This run uses the IHP SG13G2 PDK with a modified .lib file. The gates' delay, capacitance and power values were changed, so the results differ from those of the original IHP SG13G2. The other PDK files (.lef, .gds, wire RC) are unchanged.

$ cat src/rtl/ahb_timer_slave_if.sv
// ahb_timer_slave_if: AHB-Lite bus bundle between the system fabric and the Timer1 slave
interface ahb_timer_slave_if;
    logic        HSEL;
    logic [31:0] HADDR;
    logic [1:0]  HTRANS;
    logic        HWRITE;
    logic [2:0]  HSIZE;
    logic [31:0] HWDATA;
    logic        HREADY;
    logic [31:0] HRDATA;
    logic        HREADYOUT;
    logic [1:0]  HRESP;
    modport master (
        output HSEL, HADDR, HTRANS, HWRITE, HSIZE, HWDATA, HREADY,
        input  HRDATA, HREADYOUT, HRESP
    );
    modport slave (
        input  HSEL, HADDR, HTRANS, HWRITE, HSIZE, HWDATA, HREADY,
        output HRDATA, HREADYOUT, HRESP
    );
endinterface

$ cat src/rtl/ahb_timer_slave.sv
// ahb_timer_slave: AHB slave with a prescaled 32-bit down-counter, periodic/one-shot modes and maskable IRQ
module ahb_timer_slave #(
    parameter logic [31:0] LOAD_RST     = 32'h0000_0000,
    parameter logic [7:0]  PRESCALE_RST = 8'h00
) (
    input  logic             HCLK,
    input  logic             HRESET,
    ahb_timer_slave_if.slave bus,
    output logic             TIMINT
);
    typedef enum logic [1:0] {OK, ERR1, ERR2} state_t;
    state_t      state_q, state_d;
    logic        dp_valid_q, dp_valid_d, dp_write_q, dp_write_d;
    logic [1:0]  dp_off_q, dp_off_d;
    logic [31:0] load_q, load_d, value_q, value_d;
    logic        en_q, en_d, periodic_q, periodic_d, ie_q, ie_d, irq_q, irq_d;
    logic [7:0]  prescale_q, prescale_d, pcnt_q, pcnt_d;
    logic        accept, legal, wr, tick;
    logic [31:0] rd_mux;
    logic        unused_addr;

    assign accept      = bus.HSEL & bus.HREADY & bus.HTRANS[1];
    assign legal       = (bus.HADDR[11:4] == 8'h00) & (bus.HSIZE == 3'b010);
    assign wr          = dp_valid_q & dp_write_q & bus.HREADY;
    assign tick        = en_q & (pcnt_q == prescale_q);
    assign unused_addr = ^{bus.HADDR[31:12], bus.HADDR[1:0], bus.HTRANS[0]};

    // Error response sequencing: a wait cycle then the completing cycle, both flagged ERROR
    always_comb begin
        state_d = (state_q == ERR1) ? ERR2 : (accept & ~legal) ? ERR1 : OK;
    end

    // Address-phase capture; only legal accesses open a data phase, held while the bus is stalled
    always_comb begin
        dp_valid_d = bus.HREADY ? (accept & legal) : dp_valid_q;
        dp_write_d = (bus.HREADY & accept) ? bus.HWRITE : dp_write_q;
        dp_off_d   = (bus.HREADY & accept) ? bus.HADDR[3:2] : dp_off_q;
    end

    // Timer evolution first, then bus writes layered on top so software wins where it must
    always_comb begin
        load_d     = load_q;
        value_d    = value_q;
        en_d       = en_q;
        periodic_d = periodic_q;
        ie_d       = ie_q;
        prescale_d = prescale_q;
        irq_d      = irq_q;
        pcnt_d     = pcnt_q;
        if (wr && dp_off_q == 2'd3 && bus.HWDATA[0]) irq_d = 1'b0;
        if (en_q) pcnt_d = tick ? 8'd0 : pcnt_q + 8'd1;
        if (tick) begin
            if (value_q != 32'd0) begin
                value_d = value_q - 32'd1;
            end else begin
                irq_d = 1'b1;
                if (periodic_q) value_d = load_q;
                else en_d = 1'b0;
            end
        end
        if (wr && dp_off_q == 2'd0) begin
            load_d  = bus.HWDATA;
            value_d = bus.HWDATA;
            pcnt_d  = 8'd0;
        end
        if (wr && dp_off_q == 2'd2) begin
            en_d       = bus.HWDATA[0];
            periodic_d = bus.HWDATA[1];
            ie_d       = bus.HWDATA[2];
            prescale_d = bus.HWDATA[15:8];
            if (~en_q & bus.HWDATA[0]) pcnt_d = 8'd0;
        end
    end

    // Read data is driven only during a legal read data phase
    always_comb begin
        rd_mux = (dp_off_q == 2'd0) ? load_q :
                 (dp_off_q == 2'd1) ? value_q :
                 (dp_off_q == 2'd2) ? {16'h0000, prescale_q, 5'd0, ie_q, periodic_q, en_q} :
                                      {31'd0, irq_q};
        bus.HRDATA = (dp_valid_q & ~dp_write_q) ? rd_mux : 32'h0;
    end

    assign bus.HREADYOUT = (state_q != ERR1);
    assign bus.HRESP     = (state_q == OK) ? 2'b00 : 2'b01;
    assign TIMINT        = irq_q & ie_q;

    // State registers; reset aborts any error response and discards the count
    always_ff @(posedge HCLK) begin
        if (HRESET) begin
            state_q    <= OK;
            dp_valid_q <= 1'b0;
            dp_write_q <= 1'b0;
            dp_off_q   <= 2'd0;
            load_q     <= LOAD_RST;
            value_q    <= LOAD_RST;
            en_q       <= 1'b0;
            periodic_q <= 1'b0;
            ie_q       <= 1'b0;
            prescale_q <= PRESCALE_RST;
            irq_q      <= 1'b0;
            pcnt_q     <= 8'd0;
        end else begin
            state_q    <= state_d;
            dp_valid_q <= dp_valid_d;
            dp_write_q <= dp_write_d;
            dp_off_q   <= dp_off_d;
            load_q     <= load_d;
            value_q    <= value_d;
            en_q       <= en_d;
            periodic_q <= periodic_d;
            ie_q       <= ie_d;
            prescale_q <= prescale_d;
            irq_q      <= irq_d;
            pcnt_q     <= pcnt_d;
        end
    end
endmodule

$ cat src/flat_wrapper.sv
// flat-port wrapper written by rule: the top's interface ports become plain ports
module ahb_timer_slave_flat 
#(
    parameter logic [31:0] LOAD_RST     = 32'h0000_0000,
    parameter logic [7:0]  PRESCALE_RST = 8'h00
)
  (HCLK, HRESET, TIMINT, bus_HSEL, bus_HADDR, bus_HTRANS, bus_HWRITE, bus_HSIZE, bus_HWDATA, bus_HREADY, bus_HRDATA, bus_HREADYOUT, bus_HRESP);
  ahb_timer_slave_if bus_i ();
  input  logic HCLK;
  input  logic HRESET;
  output logic TIMINT;
  input wire logic [$bits(bus_i.HSEL)-1:0] bus_HSEL;
  input wire logic [$bits(bus_i.HADDR)-1:0] bus_HADDR;
  input wire logic [$bits(bus_i.HTRANS)-1:0] bus_HTRANS;
  input wire logic [$bits(bus_i.HWRITE)-1:0] bus_HWRITE;
  input wire logic [$bits(bus_i.HSIZE)-1:0] bus_HSIZE;
  input wire logic [$bits(bus_i.HWDATA)-1:0] bus_HWDATA;
  input wire logic [$bits(bus_i.HREADY)-1:0] bus_HREADY;
  output wire logic [$bits(bus_i.HRDATA)-1:0] bus_HRDATA;
  output wire logic [$bits(bus_i.HREADYOUT)-1:0] bus_HREADYOUT;
  output wire logic [$bits(bus_i.HRESP)-1:0] bus_HRESP;
  assign bus_i.HSEL = bus_HSEL;
  assign bus_i.HADDR = bus_HADDR;
  assign bus_i.HTRANS = bus_HTRANS;
  assign bus_i.HWRITE = bus_HWRITE;
  assign bus_i.HSIZE = bus_HSIZE;
  assign bus_i.HWDATA = bus_HWDATA;
  assign bus_i.HREADY = bus_HREADY;
  assign bus_HRDATA = bus_i.HRDATA;
  assign bus_HREADYOUT = bus_i.HREADYOUT;
  assign bus_HRESP = bus_i.HRESP;
  ahb_timer_slave #(.LOAD_RST(LOAD_RST), .PRESCALE_RST(PRESCALE_RST)) u_core (.HCLK(HCLK), .HRESET(HRESET), .bus(bus_i), .TIMINT(TIMINT));
endmodule
$ cat config.mk
export PLATFORM = ihp-sg13g2
export DESIGN_NAME = ahb_timer_slave_flat
export DESIGN_NICKNAME = d
export VERILOG_FILES = /design/src/rtl/ahb_timer_slave_if.sv /design/src/rtl/ahb_timer_slave.sv /design/src/flat_wrapper.sv
export SDC_FILE = /design/constraint.sdc
export NUM_CORES = 1
export LEC_CHECK = 0
export ABC_AREA = 1
export BUFFER_PORTS_ARGS = -buffer_cell sg13g2_buf_4
export CAP_MARGIN = 20
export CORE_AREA = 35 35 162 228
export DETAILED_ROUTE_END_ITERATION = 10
export DIE_AREA = 0 0 197 263
export GPL_TIMING_DRIVEN = 0
export LIB_FILES = /design/modified/sg13g2_stdcell_typ_1p20V_25C.lib
export PLACE_DENSITY = 0.65
export SKIP_CTS_REPAIR_TIMING = 1
export SLEW_MARGIN = 5
export SYNTH_ARGS = -nofsm -noshare
export SYNTH_HDL_FRONTEND = slang
export SYNTH_SLANG_ARGS = --single-unit
$ cat constraint.sdc
create_clock -name HCLK -period 2.3 [get_ports HCLK]
set_clock_uncertainty 0.1 [all_clocks]
set_input_delay 0.23 -clock HCLK [delete_from_list [all_inputs] [get_ports HCLK]]
set_output_delay 0.23 -clock HCLK [all_outputs]
set_load 0.005 [all_outputs]
$ cat ihp-sg13g2_excerpts/config.mk
# Excerpt of ihp-sg13g2/config.mk
# A value set with ?= is a default, which the design's own settings replace.
export DONT_USE_CELLS += \
sg13g2_lgcp_1 \
sg13g2_sighold \
sg13g2_slgcp_1 \
sg13g2_dfrbp_2
export IO_PLACER_V ?= Metal2
export IO_PLACER_H ?= Metal3
export MIN_ROUTING_LAYER    ?= Metal2
export MAX_ROUTING_LAYER    ?= Metal5
$ cat ihp-sg13g2_excerpts/tech.lef
# Excerpt of ihp-sg13g2/lef/sg13g2_tech.lef
LAYER Metal2
  TYPE ROUTING ;
  DIRECTION VERTICAL ;
  PITCH 0.48 ;
  WIDTH 0.20 ;
END Metal2
LAYER Metal3
  TYPE ROUTING ;
  DIRECTION HORIZONTAL ;
  PITCH 0.42 ;
  WIDTH 0.20 ;
END Metal3
LAYER Metal4
  TYPE ROUTING ;
  DIRECTION VERTICAL ;
  PITCH 0.48 ;
  WIDTH 0.20 ;
END Metal4
LAYER Metal5
  TYPE ROUTING ;
  DIRECTION HORIZONTAL ;
  PITCH 0.42 ;
  WIDTH 0.20 ;
END Metal5
# Excerpt of ihp-sg13g2/lef/sg13g2_stdcell.lef
SITE CoreSite
  CLASS CORE ;
  SIZE 0.48 BY 3.78 ;
END CoreSite
$ cat ihp-sg13g2_excerpts/setRC.tcl
# Excerpt of ihp-sg13g2/setRC.tcl
# Resistance in kohm and capacitance in pF, per um of wire. Final timing uses extracted values instead.
set_layer_rc -layer Metal2 -resistance 2.53519E-03 -capacitance 1.69121E-04
set_layer_rc -layer Metal3 -resistance 1.54329E-03 -capacitance 1.82832E-04
set_layer_rc -layer Metal4 -resistance 6.31424E-04 -capacitance 1.66454E-04
set_layer_rc -layer Metal5 -resistance 6.84051E-04 -capacitance 8.57431E-05
set_wire_rc -signal -resistance 2.07259E-03 -capacitance 1.73072E-04
set_wire_rc -clock -resistance 2.48603E-03 -capacitance 1.44812E-04
$ cat ihp-sg13g2_excerpts/modified/cells.lib
/* modified .lib (not the original values) */
/* Excerpt of the modified library that the flow read. Cells: for some kinds of gate, the type with
   the most instances after synthesis of the first run. It also covers part of the worst setup path
   after layout of the first run. Some of that path's arcs have their delay table, with only the
   index points near the path's slews and loads. Further tables are examples, with their first few
   index points only. Everything else is left out. */
/* /design/modified/sg13g2_stdcell_typ_1p20V_25C.lib (modified) */
library (sg13g2_stdcell_typ_1p20V_25C) {
  delay_model : table_lookup;
  capacitive_load_unit (1,pf);
  leakage_power_unit : "1pW";
  time_unit : "1ns";
  voltage_unit : "1V";
  nom_voltage : 1.2;
  power_lut_template (POWER_7x7ds1) {
    variable_1 : input_transition_time;
    variable_2 : total_output_net_capacitance;
  }
  lu_table_template (TIMING_DELAY_7x7ds1) {
    variable_1 : input_net_transition;
    variable_2 : total_output_net_capacitance;
  }
  power_lut_template (passive_POWER_7x1ds1) {
    variable_1 : input_transition_time;
  }
  cell (sg13g2_a21oi_1) {
    area : 9.072;
    cell_leakage_power : 143.096;
    pin (Y) {
      direction : "output";
      function : "!((A1*A2)+B1)";
      timing () {
        related_pin : "A1";
        timing_sense : negative_unate;
        timing_type : combinational;
        cell_rise (TIMING_DELAY_7x7ds1) {
          index_1 ("0.0186, 0.0966, 0.174");
          index_2 ("0.001, 0.0234, 0.039");
          values ( \
            "0.0370591, 0.141175, 0.212301", \
            "0.0573918, 0.166818, 0.238279", \
            "0.0685219, 0.188377, 0.260747" \
          );
        }
      }
      internal_power () {
        related_pin : "B1";
        rise_power (POWER_7x7ds1) {
          index_1 ("0.0186, 0.0966");
          index_2 ("0.001, 0.0234");
          values ( \
            "0.00282212, 0.00338519", \
            "0.00274732, 0.00307201" \
          );
        }
      }
    }
    pin (A1) {
      direction : "input";
      capacitance : 0.00280295;
      rise_capacitance : 0.00277691;
      fall_capacitance : 0.00282899;
    }
    pin (A2) {
      direction : "input";
      capacitance : 0.00283603;
      rise_capacitance : 0.00287911;
      fall_capacitance : 0.00279294;
    }
    pin (B1) {
      direction : "input";
      capacitance : 0.00267681;
      rise_capacitance : 0.00274238;
      fall_capacitance : 0.00261124;
    }
  }
  cell (sg13g2_and2_1) {
    area : 9.072;
    cell_leakage_power : 114.216;
    pin (X) {
      direction : "output";
      function : "(A*B)";
    }
    pin (A) {
      direction : "input";
      capacitance : 0.00269511;
      rise_capacitance : 0.00269703;
      fall_capacitance : 0.00269318;
    }
    pin (B) {
      direction : "input";
      capacitance : 0.00268829;
      rise_capacitance : 0.00274487;
      fall_capacitance : 0.0026317;
    }
  }
  cell (sg13g2_and4_1) {
    area : 14.5152;
    pin (X) {
      direction : "output";
      function : "(A*B*C*D)";
      timing () {
        related_pin : "A";
        timing_sense : positive_unate;
        timing_type : combinational;
        cell_rise (TIMING_DELAY_7x7ds1) {
          index_1 ("0.0966, 0.174");
          index_2 ("0.001, 0.0234, 0.039");
          values ( \
            "0.0762458, 0.120529, 0.144637", \
            "0.0892653, 0.134034, 0.158303" \
          );
        }
      }
    }
    pin (A) {
      direction : "input";
      capacitance : 0.00251196;
      rise_capacitance : 0.00249778;
      fall_capacitance : 0.00252613;
    }
    pin (B) {
      direction : "input";
      capacitance : 0.00264554;
      rise_capacitance : 0.00268208;
      fall_capacitance : 0.00260899;
    }
    pin (C) {
      direction : "input";
      capacitance : 0.00264066;
      rise_capacitance : 0.00268707;
      fall_capacitance : 0.00259425;
    }
    pin (D) {
      direction : "input";
      capacitance : 0.0026491;
      rise_capacitance : 0.00270551;
      fall_capacitance : 0.00259268;
    }
  }
  cell (sg13g2_buf_1) {
    area : 7.2576;
    cell_leakage_power : 137.896;
    pin (X) {
      direction : "output";
      function : "A";
    }
    pin (A) {
      direction : "input";
      capacitance : 0.00282924;
      rise_capacitance : 0.00286591;
      fall_capacitance : 0.00279256;
    }
  }
  cell (sg13g2_buf_2) {
    area : 9.072;
    pin (X) {
      direction : "output";
      function : "A";
      timing () {
        related_pin : "A";
        timing_sense : positive_unate;
        timing_type : combinational;
        cell_rise (TIMING_DELAY_7x7ds1) {
          index_1 ("0.0186, 0.0966");
          index_2 ("0.0468, 0.078, 0.1296");
          values ( \
            "0.104748, 0.141073, 0.200792", \
            "0.13672, 0.173005, 0.232683" \
          );
        }
      }
    }
    pin (A) {
      direction : "input";
      capacitance : 0.00327407;
      rise_capacitance : 0.00332875;
      fall_capacitance : 0.0032194;
    }
  }
  cell (sg13g2_buf_8) {
    area : 23.5872;
    pin (X) {
      direction : "output";
      function : "A";
      timing () {
        related_pin : "A";
        timing_sense : positive_unate;
        timing_type : combinational;
        cell_fall (TIMING_DELAY_7x7ds1) {
          index_1 ("0.0186, 0.0966, 0.174");
          index_2 ("0.001, 0.1872, 0.312");
          values ( \
            "0.0523239, 0.106725, 0.136371", \
            "0.0831643, 0.138569, 0.168265", \
            "0.103698, 0.160899, 0.190607" \
          );
        }
      }
    }
    pin (A) {
      direction : "input";
      capacitance : 0.0107072;
      rise_capacitance : 0.0108861;
      fall_capacitance : 0.0105284;
    }
  }
  cell (sg13g2_dfrbpq_1) {
    area : 48.9888;
    cell_leakage_power : 464.57;
    pin (Q) {
      direction : "output";
      function : "IQ";
      timing () {
        related_pin : "CLK";
        timing_sense : non_unate;
        timing_type : rising_edge;
        cell_fall (TIMING_DELAY_7x7ds1) {
          index_1 ("0.0186, 0.0966");
          index_2 ("0.0234, 0.039");
          values ( \
            "0.19448, 0.22667", \
            "0.229573, 0.261891" \
          );
        }
      }
    }
    pin (CLK) {
      direction : "input";
      capacitance : 0.0034621;
      rise_capacitance : 0.00371169;
      fall_capacitance : 0.00317091;
      internal_power () {
        rise_power (passive_POWER_7x1ds1) {
          index_1 ("0.0186, 0.0966");
          values ( \
            "0.0119305, 0.0115133" \
          );
        }
      }
    }
    pin (D) {
      direction : "input";
      capacitance : 0.00177452;
      rise_capacitance : 0.00176191;
      fall_capacitance : 0.00178715;
    }
    pin (RESET_B) {
      direction : "input";
      capacitance : 0.00635832;
      rise_capacitance : 0.00637074;
      fall_capacitance : 0.00634798;
    }
    ff (IQ,IQN) {
      clear : "RESET_B'";
      clocked_on : "CLK";
      next_state : "D";
    }
  }
  cell (sg13g2_inv_1) {
    area : 5.4432;
    cell_leakage_power : 35.9118;
    pin (Y) {
      direction : "output";
      function : "!(A)";
      timing () {
        related_pin : "A";
        timing_sense : negative_unate;
        timing_type : combinational;
        cell_rise (TIMING_DELAY_7x7ds1) {
          index_1 ("0.0186, 0.0966, 0.174");
          index_2 ("0.001, 0.0234, 0.039");
          values ( \
            "0.0195365, 0.0806521, 0.12173", \
            "0.0378417, 0.12101, 0.163725", \
            "0.0469863, 0.152978, 0.200675" \
          );
        }
      }
    }
    pin (A) {
      direction : "input";
      capacitance : 0.00272408;
      rise_capacitance : 0.00277324;
      fall_capacitance : 0.00267492;
    }
  }
  cell (sg13g2_nand2_1) {
    area : 7.2576;
    cell_leakage_power : 53.6221;
    pin (Y) {
      direction : "output";
      function : "!(A*B)";
    }
    pin (A) {
      direction : "input";
      capacitance : 0.00389601;
      rise_capacitance : 0.00395231;
      fall_capacitance : 0.0038397;
    }
    pin (B) {
      direction : "input";
      capacitance : 0.00402046;
      rise_capacitance : 0.00417964;
      fall_capacitance : 0.00386127;
    }
  }
  cell (sg13g2_nand2_2) {
    area : 10.8864;
    pin (Y) {
      direction : "output";
      function : "!(A*B)";
      timing () {
        related_pin : "A";
        timing_sense : negative_unate;
        timing_type : combinational;
        cell_fall (TIMING_DELAY_7x7ds1) {
          index_1 ("0.0186, 0.0966, 0.174");
          index_2 ("0.001, 0.0468, 0.078");
          values ( \
            "0.0258159, 0.119493, 0.181336", \
            "0.0452577, 0.157993, 0.220588", \
            "0.0562272, 0.191434, 0.257869" \
          );
        }
      }
    }
    pin (A) {
      direction : "input";
      capacitance : 0.00754869;
      rise_capacitance : 0.0076737;
      fall_capacitance : 0.00742369;
    }
    pin (B) {
      direction : "input";
      capacitance : 0.00771273;
      rise_capacitance : 0.00803562;
      fall_capacitance : 0.00738983;
    }
  }
  cell (sg13g2_nor2_1) {
    area : 7.2576;
    cell_leakage_power : 53.071;
    pin (Y) {
      direction : "output";
      function : "!(A+B)";
      timing () {
        related_pin : "B";
        timing_sense : negative_unate;
        timing_type : combinational;
        cell_fall (TIMING_DELAY_7x7ds1) {
          index_1 ("0.0186, 0.0966");
          index_2 ("0.001, 0.0234, 0.039");
          values ( \
            "0.0125051, 0.0420321, 0.0616803", \
            "0.024622, 0.0682752, 0.0895989" \
          );
        }
      }
      internal_power () {
        related_pin : "B";
        rise_power (POWER_7x7ds1) {
          index_1 ("0.0186, 0.0966, 0.174");
          index_2 ("0.001, 0.0234");
          values ( \
            "0.00231879, 0.0027525", \
            "0.0022322, 0.00248956", \
            "0.00239216, 0.0024666" \
          );
        }
      }
    }
    pin (A) {
      direction : "input";
      capacitance : 0.00364882;
      rise_capacitance : 0.00361462;
      fall_capacitance : 0.00368302;
    }
    pin (B) {
      direction : "input";
      capacitance : 0.00350287;
      rise_capacitance : 0.00359132;
      fall_capacitance : 0.00341441;
    }
  }
  cell (sg13g2_tiehi) {
    area : 7.2576;
    cell_leakage_power : 43.5496;
    pin (L_HI) {
      direction : "output";
      function : "1";
    }
  }
  cell (sg13g2_xnor2_1) {
    area : 14.5152;
    cell_leakage_power : 202.558;
    pin (Y) {
      direction : "output";
      function : "!(A^B)";
      timing () {
        related_pin : "A";
        timing_sense : non_unate;
        timing_type : combinational;
        cell_rise (TIMING_DELAY_7x7ds1) {
          index_1 ("0.0186, 0.0966, 0.174");
          index_2 ("0.001, 0.0234");
          values ( \
            "0.0456927, 0.156589", \
            "0.0688278, 0.18361", \
            "0.0831996, 0.206948" \
          );
        }
      }
    }
    pin (A) {
      direction : "input";
      capacitance : 0.00590288;
      rise_capacitance : 0.00593773;
      fall_capacitance : 0.00586803;
    }
    pin (B) {
      direction : "input";
      capacitance : 0.00534273;
      rise_capacitance : 0.00536509;
      fall_capacitance : 0.00532036;
    }
  }
}
Results with the modified .lib:
### Word level (Yosys, flattened, before mapping)

Index checks and enable logic that the tools add are counted.

| word-level totals | value |
|---|---|
| logic and storage cells | 76 |
| bits in registers | 90 |
| input bits | 74 |

| operators by class | value |
|---|---|
| $add $sub $neg | 2 |
| multiplexer cells | 23 |
| bitwise logic cells | 15 |
| equality and inequality tests | 9 |
| reduce and logical (&&, ||, !) cells | 14 |

Operators by type and width:

| cell | count |
|---|---|
| $mux W32 | 7 |
| $mux W8 | 5 |
| $reduce_bool A32 Y1 | 1 |
| $sub A32 B1 Y32 const B | 1 |
| $mux W16 | 1 |
| $and A1 B1 Y1 | 12 |
| $mux W1 | 9 |
| $add A8 B1 Y8 const B | 1 |
| $eq A8 B8 Y1 | 1 |
| $logic_not A8 Y1 | 1 |
| $eq A2 B1 Y1 const B | 2 |
| $eq A2 B2 Y1 const B | 2 |
| $logic_and A1 B1 Y1 | 4 |
| $logic_not A2 Y1 | 2 |
| $ne A2 B2 Y1 const B | 2 |
| $reduce_bool A2 Y1 | 2 |
| $eq A3 B2 Y1 const B | 1 |
| $not A1 Y1 | 3 |
| $reduce_and A3 Y1 | 1 |
| $reduce_bool A3 Y1 | 1 |
| $mux W2 | 1 |
| $ne A2 B1 Y1 const B | 1 |
| $reduce_and A2 Y1 | 1 |
| $reduce_or A2 Y1 | 1 |

### Longest topological paths before layout

Gate-level depths: netlist of the first run.

| depth | value |
|---|---|
| depth after elaboration | 7 |
| depth in mapped cells | 19 |

### Least setup slack after synthesis of the first run

No wires, ideal clock.

| timing path | value |
|---|---|
| path type | register to register |
| start point | register u_core.value_q[0] |
| end point | register u_core.value_q[23] |
| path slack | 697 ps |
| period minus slack after synthesis | 1603 ps |
| arrival time | 1393 ps |
| data required time | 2090 ps |
| buffers on the path | 2 |
| stages on the path, launching flop included | 20 |
| cell sequence | dfrbpq_1 nor2_2 nand2_2 nor4_2 nand2_2 nor4_2 nand2_2 nor4_2 and4_1 buf_8 nand2_2 nor3_2 inv_8 buf_8 nor2_2 nor2b_1 nor2_2 nor2_1 nor2_1 nor2_1 |

| on the way | value |
|---|---|
| cells in the longest elaborated chain, start to end | 4 |
| elaborated cells on any way between the ends | 7 |
| classes of those cells | 1 x add/sub; 3 x mux; 3 x reduce/logical |

Ends and longest elaborated chain:

| element | RTL line | source |
|---|---|---|
| from (decl) | ahb_timer_slave.sv:15 | `logic [31:0] load_q, load_d, value_q, value_d;` |
| from (signal assigned) | ahb_timer_slave.sv:109 | `value_q <= value_d;` |
| $sub A32 B1 Y32 or $reduce_bool A32 Y1 (tied branches) | ahb_timer_slave.sv:54, ahb_timer_slave.sv:53 |  |
| $mux W32 | ahb_timer_slave.sv:53 | `if (value_q != 32'd0) begin` |
| $mux W32 | ahb_timer_slave.sv:52 | `if (tick) begin` |
| $mux W32 | ahb_timer_slave.sv:61 | `if (wr && dp_off_q == 2'd0) begin` |

Parallel ways exist; a longest one is shown, timed or not. The select of a mux whose other input is x is not followed.
A chain may end at the register's enable or synchronous reset.

### Worst setup path in the final report of the first run

| timing path | value |
|---|---|
| start point | register u_core.value_q[0] |
| end point | register u_core.value_q[26] |

Same word-level chain as after synthesis.

### Use of the excerpt's cells after synthesis of the first run

Cells by type:

| cell | count | area of all instances (µm²) |
|---|---|---|
| nor2_1 | 273 | 1981.3 |
| inv_1 | 107 | 582.4 |
| dfrbpq_1 | 90 | 4409.0 |
| a21oi_1 | 75 | 680.4 |
| and2_1 | 43 | 390.1 |
| buf_1 | 38 | 275.8 |
| nand2_1 | 22 | 159.7 |
| buf_8 | 8 | 188.7 |
| xnor2_1 | 7 | 101.6 |
| nand2_2 | 4 | 43.5 |
| and4_1 | 1 | 14.5 |
| tiehi | 1 | 7.3 |
| other types (15) | 178 | 1864.0 |
| total | 847 | 10698.3 |

### Cell delays on the worst setup path of the routed design of the first run

Extracted parasitics: loads include the wires, and delays are computed at the effective capacitance, not at the whole load.

| start of the path | value |
|---|---|
| path type | register to register |
| launch clock arrival | 0.2744 ns |

Arc by arc:

| cell | arc | edges | wire delay to the input (ns) | input slew (ns) | output load (pF) | cell delay (ns) |
|---|---|---|---|---|---|---|
| dfrbpq_1 | CLK -> Q | rise -> fall | 0.0000 | 0.0256 | 0.0239 | 0.1984 |
| nor2_2 | A -> Y | fall -> rise | 0.0003 | 0.0735 | 0.0166 | 0.0603 |
| nand2_2 | A -> Y | rise -> fall | 0.0001 | 0.0507 | 0.0256 | 0.0880 |
| nor4_2 | D -> Y | fall -> rise | 0.0004 | 0.0830 | 0.0264 | 0.1346 |
| nand2_2 | A -> Y | rise -> fall | 0.0010 | 0.1551 | 0.0262 | 0.1247 |
| nor4_2 | D -> Y | fall -> rise | 0.0004 | 0.1018 | 0.0170 | 0.1057 |
| nand2_2 | A -> Y | rise -> fall | 0.0002 | 0.1141 | 0.0192 | 0.0944 |
| nor4_2 | C -> Y | fall -> rise | 0.0003 | 0.0752 | 0.0290 | 0.1582 |
| and4_1 | A -> X | rise -> rise | 0.0006 | 0.1668 | 0.0173 | 0.1203 |
| buf_8 | A -> X | rise -> rise | 0.0003 | 0.0501 | 0.0251 | 0.0668 |
| nand2_2 | A -> Y | rise -> fall | 0.0005 | 0.0222 | 0.0450 | 0.1169 |
| nor4_2 | D -> Y | fall -> rise | 0.0011 | 0.1360 | 0.0133 | 0.0978 |
| nor2b_1 | A -> Y | rise -> fall | 0.0002 | 0.1004 | 0.0114 | 0.0453 |
| buf_8 | A -> X | fall -> fall | 0.0001 | 0.0321 | 0.0214 | 0.0636 |
| nor2_2 | B -> Y | fall -> rise | 0.0004 | 0.0197 | 0.0658 | 0.1268 |
| buf_8 | A -> X | rise -> rise | 0.0008 | 0.1610 | 0.0226 | 0.1019 |
| buf_2 | A -> X | rise -> rise | 0.0002 | 0.0258 | 0.0624 | 0.1252 |
| nor2_1 | A -> Y | rise -> fall | 0.0013 | 0.1108 | 0.0044 | 0.0374 |
| nor2_1 | B -> Y | fall -> rise | 0.0000 | 0.0235 | 0.0068 | 0.0407 |
| nor2_1 | B -> Y | rise -> fall | 0.0000 | 0.0414 | 0.0036 | 0.0200 |

| end of the path | value |
|---|---|
| arrival time | 2.2100 ns |
| data required time | 2.3623 ns |
| path slack | 0.1524 ns |

Results with the modified .lib:
==> results.sh, run 1 <==
export IMPL_outcome="complete, but fails checks"
export IMPL_violations="fanout limit"
export IMPL_min_delay_path_depth=3
export IMPL_critical_path_top_delay_family="simple AND/OR/NAND/NOR gates"
export IMPL_metal3_usage_pct=10.5
export IMPL_drive_gt1_share_pct=13.8
export IMPL_crit_chain="nor2_2 -> nand2_2 -> nor4_2 -> nand2_2 -> nor4_2 -> nand2_2 -> nor4_2 -> and4_1 -> buf_8 -> nand2_2 -> nor4_2 -> nor2b_1 -> buf_8 -> nor2_2 -> buf_8 -> buf_2 -> nor2_1 -> nor2_1 -> nor2_1"
export IMPL_cp_arrival_ns=2.21
export IMPL_dp_hpwl_mm=23.2
export IMPL_die_w_um=197
export IMPL_power_density_nw_per_um2=310
export IMPL_final_setup_worst_slack_ns=0.152
export IMPL_netlist_top_cells_area="dfrbpq_1 (41%), nor2_1 (19%), a21oi_1 (6.4%), nor3_1 (5.5%), inv_1 (5.4%)"
export IMPL_drv_slew=0
export IMPL_vias=6037
export IMPL_numClockSinks=90
export IMPL_ys_warn_count=1
export IMPL_numCtsBuffers=17
export IMPL_tapcell_inserted=0
export IMPL_avgSynthCellArea_um2=12.6
export IMPL_drv_fanout=1
export IMPL_route_antenna_remaining_nets=0
export IMPL_synthCells=847
export IMPL_cts_tree="done"
export IMPL_final_cells=1102
export IMPL_n_antenna_cell=0
export IMPL_cpPeakStageDelay_ns=0.20
export IMPL_grt_pass1_wl_mm=41.8
export IMPL_place_congestion=0.508
export IMPL_grt_ovfl_total=0
export IMPL_initial_core_util_pct=44.7
export IMPL_cts_buffer_depth=2
export IMPL_worst_setup_path_start_kind="register"
export IMPL_layout_commonest_cell="nor2_1"
export IMPL_p_leak_nw=561
export IMPL_grt_usage_pct=7.27
export IMPL_clk_pin_slew_worst_paths_ns=0.03
export IMPL_rsz0062_at_grt="false"
export IMPL_final_cell_mix="nor2_1 (273), inv_1 (107), dfrbpq_1 (90), tiehi (90), buf_4 (86)"
export IMPL_worstSetupEndpointType="register"
export IMPL_busiest_layer="Metal2"
export IMPL_ys_seq_area_share_pct=41.2
export IMPL_h_tree_depth=4
export IMPL_grt_max_degree=17
export IMPL_yosysTopAreaCellShare_pct=41.2
export IMPL_dieArea_um2=51800
export IMPL_routed_wirelength_mm=28.1
export IMPL_core_um2=24000
export IMPL_ys_ff_latch=90
export IMPL_num_rows=50
export IMPL_pre_cts_ws_ns=0.0254
export IMPL_synth_main_ff_cell="dfrbpq_1"
export IMPL_dp_cells=1063
export IMPL_worstMarginPinSlew_ns=0.273
export IMPL_max_cap_viol_count=0
export IMPL_syn_to_final_growth_pct=30.0
export IMPL_portBuffers=84
export IMPL_drc=0
export IMPL_antenna_found_initial=0
export IMPL_finalNetCount=1172
export IMPL_finalSetupViolCount=0
export IMPL_die_h_um=263
export IMPL_critical_path_required_ns=2.36
export IMPL_fin_crit_ns=2.15
export IMPL_crit_buf_inv=4
export IMPL_reg2reg_depth=19
export IMPL_grt_pass1_vias=5845
export IMPL_synth_area_um2=10700
export IMPL_fin_crit_sh_pct=93.4
export IMPL_peakVddDrop_v=0.0376
export IMPL_wl_per_cell_um=25.5
export IMPL_cp_slowest_cell="dfrbpq_1"
export IMPL_cts_root_buf="buf_8"
export IMPL_slew_headroom_pct=89.1
export IMPL_hold_viol_final=0
export IMPL_n_fill_cell=1432
export IMPL_setup_tns_ns=0
export IMPL_synth_cell_type_count=27
export IMPL_hp_class="input port to register"
export IMPL_first_iter_violations=313
export IMPL_max_freq_ghz=0.466
export IMPL_grt_util_metal4_pct=0.809
export IMPL_ios=110
export IMPL_firstDrtPassIters=5
export IMPL_cp_max_fo=8
export IMPL_clock_latency_ns=0.28
export IMPL_crit_cells=19
export IMPL_metal2_usage_pct=18.8
export IMPL_synth_top_area_cell="dfrbpq_1"
export IMPL_via_per_inst=5.48
export IMPL_setup_worst_path_class="register to register"
## final cells by class
class | instances | area [um2] | share of cell area (%)
buffer | 47 | 479 | 3.44
multi-input combinational | 598 | 5170 | 37.2
timing repair buffer | 143 | 1760 | 12.7
sequential | 90 | 4410 | 31.7
clock buffer | 23 | 804 | 5.78
tie | 91 | 660 | 4.75
inverter | 110 | 626 | 4.50
## synth_stat cells (all sizes together) (2+ instances only)
cell / instances
a22oi: 33
buf: 47
nand3: 2
nor2: 289
nand4: 2
nor3: 69
and2: 43
xnor2: 7
inv: 110
and3: 2
dfrbpq: 90
nand2: 26
nor4: 11
a21oi: 75
nor2b: 31
xor2: 7
## final timing paths
kind	slack (ns)	endpoint	start
max	0.15	u_core.value_q[26]	u_core.value_q[0]
min	0.002	u_core.prescale_q[2]	bus_HWDATA[10]
max reg2reg	0.15	u_core.value_q[26]	u_core.value_q[0]
min reg2reg	0.15	u_core.dp_write_q	u_core.dp_write_q
## registers in the layout (all words and copies together), names as in the netlist
| register | cells |
|---|---|
| u_core.ie_q | 1 |
| u_core.en_q | 1 |
| u_core.periodic_q | 1 |
| u_core.dp_valid_q | 1 |
| u_core.dp_write_q | 1 |
| u_core.value_q | 32 |
| u_core.state_q | 2 |
| u_core.pcnt_q | 8 |
| u_core.irq_q | 1 |
| u_core.dp_off_q | 2 |
| u_core.prescale_q | 8 |
| u_core.load_q | 32 |
## worst register-to-register path, stage delays in order (launching register included)
cell and delay (ns):
dfrbpq_1 0.20, nor2_2 0.06, nand2_2 0.09, nor4_2 0.14
nand2_2 0.13, nor4_2 0.11, nand2_2 0.09, nor4_2 0.16
and4_1 0.12, buf_8 0.07, nand2_2 0.12, nor4_2 0.10
nor2b_1 0.05, buf_8 0.06, nor2_2 0.13, buf_8 0.10
buf_2 0.13, nor2_1 0.04, nor2_1 0.04, nor2_1 0.02
## power breakdown
| part | switching [mW] | total, mW | internal [mW] |
|---|---|---|---|
| sequential | 0.00139 | 2.30 | 2.30 |
| clock | 0.596 | 1.85 | 1.26 |
| combinational | 0.0918 | 0.166 | 0.0741 |
| total | 0.689 | 4.31 | 3.62 |
## per-layer routing
| layer | up-vias | wire (um) |
|---|---|---|
| Metal4 | 2 | 1900 |
| Metal2 | 2680 | 14800 |
| Metal1 | 3160 | - |
| Metal3 | 195 | 11300 |
| Metal5 | - | 33 |
## logic make-up (layout without fill, tap and decap cells)
family | Yosys count | count (layout) | synth area share, %
AND/OR/NAND/NOR | 476 | 476 | 36.7
AO/OA/AOI/OAI | 108 | 108 | 9.71
buffers and inverters | 157 | 323 | 10.3
XOR/XNOR | 14 | 14 | 1.90
flip-flops | 90 | 90 | 41.2
other | 2 | 91 | 0.136
## stage by stage
stage	area (um2)	power [mW]	hold slack, ns	util, %
finish	13900	4.31	0.00218	58.1
global route	13900	4.42	0.000947	58.1
CTS	13700	4.32	-0.0400	57.1
detailed placement	12900	2.46	0.149	53.8
global placement	12600	2.45	0.145	52.5
floorplan	11300	2.37	0.133	-
Power figures use the tool's default switching activity.
==> run 2, diff against run 1 <==
clock period = 2.7 ns   (was 2.3 ns; I/O delays follow)
Results with the modified .lib:
==> run 2 against run 1 <==
Net effect: the flow still finishes with violations (fanout limit); utilization decreased by 0.83 points; flip-flop and latch count unchanged; global-route usage unchanged; sequential power decreased by 15%; cell count decreased by 1.3%; first-iteration DRC count increased by 6.1%; critical path type unchanged; highest routed layer unchanged.
==> results.sh, run 2 (synthesized netlist as in run 1, its figures left out) <==
export IMPL_worstMarginPinSlew_ns=0.270
export IMPL_wl_per_cell_um=25.8
export IMPL_vias=6002
export IMPL_via_per_inst=5.52
export IMPL_cts_tree="done"
export IMPL_grt_max_degree=17
export IMPL_dr_wl_metal3_mm=11.4
export IMPL_power_density_nw_per_um2=267
export IMPL_total_power_mw=3.67
export IMPL_clock_latency_ns=0.28
export IMPL_cts_root_buf="buf_8"
export IMPL_grt_usage_pct=7.27
export IMPL_fin_crit_ns=2.29
export IMPL_place_congestion=0.508
export IMPL_p_leak_nw=565
export IMPL_finalSetupViolCount=0
export IMPL_cts_buffer_depth=2
export IMPL_initial_core_util_pct=44.7
export IMPL_grt_ovfl_total=0
export IMPL_wl_metal2_mm=14.8
export IMPL_max_freq_ghz=0.436
export IMPL_critical_path_required_ns=2.76
export IMPL_grt_pass1_wl_mm=41.8
export IMPL_pre_cts_ws_ns=0.425
export IMPL_rsz0062_at_grt="false"
export IMPL_final_cell_mix="nor2_1 (273), inv_1 (107), dfrbpq_1 (90), tiehi (90), buf_4 (85)"
export IMPL_drive_gt1_share_pct=13.5
export IMPL_die_h_um=263
export IMPL_cp_arrival_ns=2.36
export IMPL_reg_top3="u_core.load_q x32, u_core.value_q x32"
export IMPL_final_setup_worst_slack_ns=0.405
export IMPL_tapcell_inserted=0
export IMPL_drv_fanout=1
export IMPL_drc=0
export IMPL_die_w_um=197
export IMPL_h_tree_depth=4
export IMPL_setup_tns_ns=0
export IMPL_combPwrFrac_pct=3.6
export IMPL_switching_power_uw=586
export IMPL_firstDrtPassIters=5
export IMPL_ios=110
export IMPL_final_cells=1088
export IMPL_numClockSinks=90
export IMPL_num_rows=50
export IMPL_setup_worst_path_class="register to register"
export IMPL_slew_headroom_pct=89.2
export IMPL_netSwitchingFraction_pct=16.0
export IMPL_holdWs_ns=0.0242
export IMPL_dieArea_um2=51800
export IMPL_dp_hpwl_mm=23.2
export IMPL_antenna_found_initial=0
export IMPL_layout_commonest_cell="nor2_1"
export IMPL_routed_wirelength_mm=28.0
export IMPL_worst_setup_path_start_kind="register"
export IMPL_route_antenna_remaining_nets=0
export IMPL_core_um2=24000
export IMPL_drv_slew=0
export IMPL_fin_crit_sh_pct=85.0
export IMPL_clkPwrFrac_pct=43.0
export IMPL_numCtsBuffers=17
export IMPL_max_cap_viol_count=0
export IMPL_peakVddDrop_v=0.0319
export IMPL_outcome="complete, but fails checks"
export IMPL_grt_pass1_vias=5845
export IMPL_sequentialPowerShare_pct=53.4
export IMPL_violations="fanout limit"
export IMPL_worstSetupEndpointType="register"
export IMPL_cp_max_fo=8
export IMPL_n_fill_cell=1441
export IMPL_hold_viol_final=0
export IMPL_portBuffers=84
export IMPL_hp_class="input port to register"
export IMPL_syn_to_final_growth_pct=28.2
export IMPL_finalNetCount=1158
export IMPL_first_iter_violations=332
export IMPL_n_antenna_cell=0
export IMPL_clk_pin_slew_worst_paths_ns=0.03
export IMPL_p_int_mw=3.08
export IMPL_dp_cells=1063
export IMPL_wl_metal4_mm=1.86
run 2: cell count changes in the layout (fill, tap and decap cells not counted), sizes merged:
cell	delta
buf	-5
dlygate4sd3	-9
run 2: final timing paths:
kind | start | to | slack, ns | cells after the start
min reg2reg | u_core.dp_write_q | u_core.dp_write_q | 0.15 | 2
min | bus_HWDATA[8] | u_core.prescale_q[0] | 0.02 | 3
max reg2reg | u_core.value_q[0] | u_core.value_q[26] | 0.41 | 21
max | u_core.value_q[0] | u_core.value_q[26] | 0.41 | 21
run 2: layout make-up:
type                       count  area [um2]  area share, %
timing repair buffer         129        1560           11.4
sequential                    90        4410           32.2
inverter                     110         626           4.56
multi-input combinational    598        5170           37.7
clock buffer                  23         804           5.86
buffer                        47         479           3.49
tie                           91         660           4.82
run 2: worst max-delay path, stage by stage (launching register included):
cell and delay, ns:
dfrbpq_1 0.20, nor2_2 0.06, nand2_2 0.09, nor4_2 0.13, nand2_2 0.12, nor4_2 0.10, nand2_2 0.09, nor4_2 0.16
and4_1 0.12, buf_8 0.07, nand2_2 0.12, nor3_2 0.08, buf_1 0.24, inv_8 0.08, buf_8 0.08, buf_1 0.17
nor2_2 0.04, nor2b_1 0.02, nor2_2 0.02, nor2_1 0.02, nor2_1 0.04, nor2_1 0.02
run 2: per-stage QoR:
step                utilization (%)  area (um2)
global placement               52.5       12600
floorplan                         -       11300
global route                   57.3       13700
CTS                            57.1       13700
finish                         57.3       13700
detailed placement             53.8       12900
run 2: layer usage:
layer | global-route usage (%) | vias up | share of wire (%)
Metal3 | 10.5 | 203 | 41
Metal4 | 0.809 | 2 | 6.6
Metal2 | 18.8 | 2667 | 53
Metal5 | 0 | - | 0.12
Metal1 | - | 3130 | -
run 2: power by group through the flow:
stage          logic, mW  registers (mW)  clock network (mW)
2_1_floorplan     0.0492            1.97                   0
3_3_place_gp       0.118            1.97                   0
3_5_place_dp       0.128            1.97                   0
4_1_cts            0.128            1.96                1.59
5_1_grt            0.143            1.96                1.65
6_report           0.132            1.96                1.58
==> run 3, diff against run 2 <==
clock period = 2.35 ns   (was 2.7 ns; I/O delays follow)
Results with the modified .lib:
==> run 3 against run 2 <==
Net effect: the flow still finishes with violations (fanout limit); combinational power up 23%; cell count rose by 0.83%; non-clock buffer count up 9; critical endpoint is now u_core.value_q[12]; clock power increased by 15%; via count grew 0.42%; critical path type unchanged; clock-buffer cell count unchanged; largest power group unchanged; flip-flop and latch count unchanged; power is 15% higher.
==> results.sh, run 3 (synthesized netlist as in run 1, its figures left out) <==
export IMPL_outcome="complete, but fails checks"
export IMPL_violations="fanout limit"
export IMPL_clk_pin_slew_worst_paths_ns=0.03
export IMPL_die_h_um=263
export IMPL_final_cell_mix="nor2_1 (273), inv_1 (107), dfrbpq_1 (90), tiehi (90), buf_4 (85)"
export IMPL_numCtsBuffers=17
export IMPL_grt_ovfl_total=0
export IMPL_drv_fanout=1
export IMPL_hp_class="input port to register"
export IMPL_initial_core_util_pct=44.7
export IMPL_multiInputGateArea_um2=5170
export IMPL_wl_metal2_mm=14.9
export IMPL_dp_hpwl_mm=23.2
export IMPL_syn_to_final_growth_pct=29.6
export IMPL_ios=110
export IMPL_h_tree_depth=4
export IMPL_worst_setup_path_start_kind="register"
export IMPL_reg_top3="u_core.load_q x32, u_core.value_q x32"
export IMPL_worstSetupEndpointType="register"
export IMPL_hold_viol_final=0
export IMPL_rsz0062_at_grt="false"
export IMPL_vias=6027
export IMPL_die_w_um=197
export IMPL_place_congestion=0.508
export IMPL_seq_area_um2=4410
export IMPL_tapcell_inserted=0
export IMPL_dieArea_um2=51800
export IMPL_routed_wirelength_mm=28.1
export IMPL_max_freq_ghz=0.464
export IMPL_drive_gt1_share_pct=13.9
export IMPL_via_per_inst=5.49
export IMPL_setup_tns_ns=0
export IMPL_final_setup_worst_slack_ns=0.193
export IMPL_first_iter_violations=280
export IMPL_clock_latency_ns=0.27
export IMPL_num_rows=50
export IMPL_fin_crit_sh_pct=91.8
export IMPL_dr_wl_metal3_mm=11.4
export IMPL_cts_buffer_depth=2
export IMPL_peakVddDrop_v=0.0368
export IMPL_slew_headroom_pct=88.8
export IMPL_grt_max_degree=17
export IMPL_pre_cts_ws_ns=0.0754
export IMPL_core_um2=24000
export IMPL_route_antenna_remaining_nets=0
export IMPL_finalNetCount=1167
export IMPL_firstDrtPassIters=4
export IMPL_n_antenna_cell=0
export IMPL_drv_slew=0
export IMPL_cp_max_fo=8
export IMPL_numClockSinks=90
export IMPL_cp_arrival_ns=2.22
export IMPL_fin_crit_ns=2.16
export IMPL_n_fill_cell=1434
export IMPL_cts_root_buf="buf_8"
export IMPL_p_leak_nw=562
export IMPL_finalSetupViolCount=0
export IMPL_setup_worst_path_class="register to register"
export IMPL_layout_commonest_cell="nor2_1"
export IMPL_grt_pass1_wl_mm=41.8
export IMPL_top_layer_used="Metal4"
export IMPL_critical_path_required_ns=2.41
export IMPL_drc=0
export IMPL_max_cap_viol_count=0
export IMPL_portBuffers=84
export IMPL_worstMarginPinSlew_ns=0.282
export IMPL_power_density_nw_per_um2=305
export IMPL_grt_usage_pct=7.27
export IMPL_cts_tree="done"
export IMPL_wl_metal4_mm=1.82
export IMPL_grt_pass1_vias=5845
export IMPL_antenna_found_initial=0
export IMPL_wl_per_cell_um=25.6
==> run 3: cell types whose count changed in the layout (fill, tap and decap cells not counted) <==
cell,change
dlygate4sd3_1,+9
buf_1,-5
buf_2,+5
==> run 3: per-stage QoR <==
stage	std cells	instance area, um2	total power, mW	utilization, %	hold WS [ns]
floorplan	936	11300	2.32	-	0.133
global placement	1020	12600	2.40	52.5	0.145
detailed placement	1063	12900	2.41	53.8	0.149
CTS	1086	13700	4.23	57.1	-0.0350
global route	1097	13900	4.32	57.9	0.00595
finish	1097	13900	4.22	57.9	0.00554
==> run 3: worst paths after layout <==
kind | start | end | slack [ns] | cells after the start
min | bus_HWDATA[10] | u_core.prescale_q[2] | 0.006 | 3
min reg2reg | u_core.dp_write_q | u_core.dp_write_q | 0.15 | 2
max reg2reg | u_core.value_q[0] | u_core.value_q[12] | 0.19 | 19
max | u_core.value_q[0] | u_core.value_q[12] | 0.19 | 19
==> run 3: layer usage <==
| metal | vias up | global-route usage (%) |
|---|---|---|
| Metal1 | 3149 | - |
| Metal2 | 2678 | 18.8 |
| Metal3 | 200 | 10.5 |
| Metal4 | 0 | 0.809 |
| Metal5 | - | 0 |
==> run 3: cell type report <==
type	instances	share of cell area, %
tie cells	91	4.76
flip-flops and latches	90	31.8
clock buffers	23	5.80
plain buffers	47	3.45
repair buffers	138	12.4
inverters	110	4.51
multi-input cells	598	37.3
==> run 3: critical path, cell delays in order, from the launching register on <==
cell and delay (ns):
dfrbpq_1 0.20, nor2_2 0.06, nand2_2 0.09, nor4_2 0.13
nand2_2 0.12, nor4_2 0.11, nand2_2 0.09, nor4_2 0.16
and4_1 0.12, buf_8 0.07, nand2_2 0.12, nor3_2 0.08
buf_2 0.17, buf_8 0.10, buf_1 0.14, a21oi_1 0.08
nor2_1 0.04, nor2_1 0.02, nor2_1 0.03, nor2_1 0.02
==> run 3: power by group <==
part | switching, mW | internal, mW
Clock | 0.585 | 1.23
Sequential | 0.00138 | 2.25
Combinational | 0.0900 | 0.0725
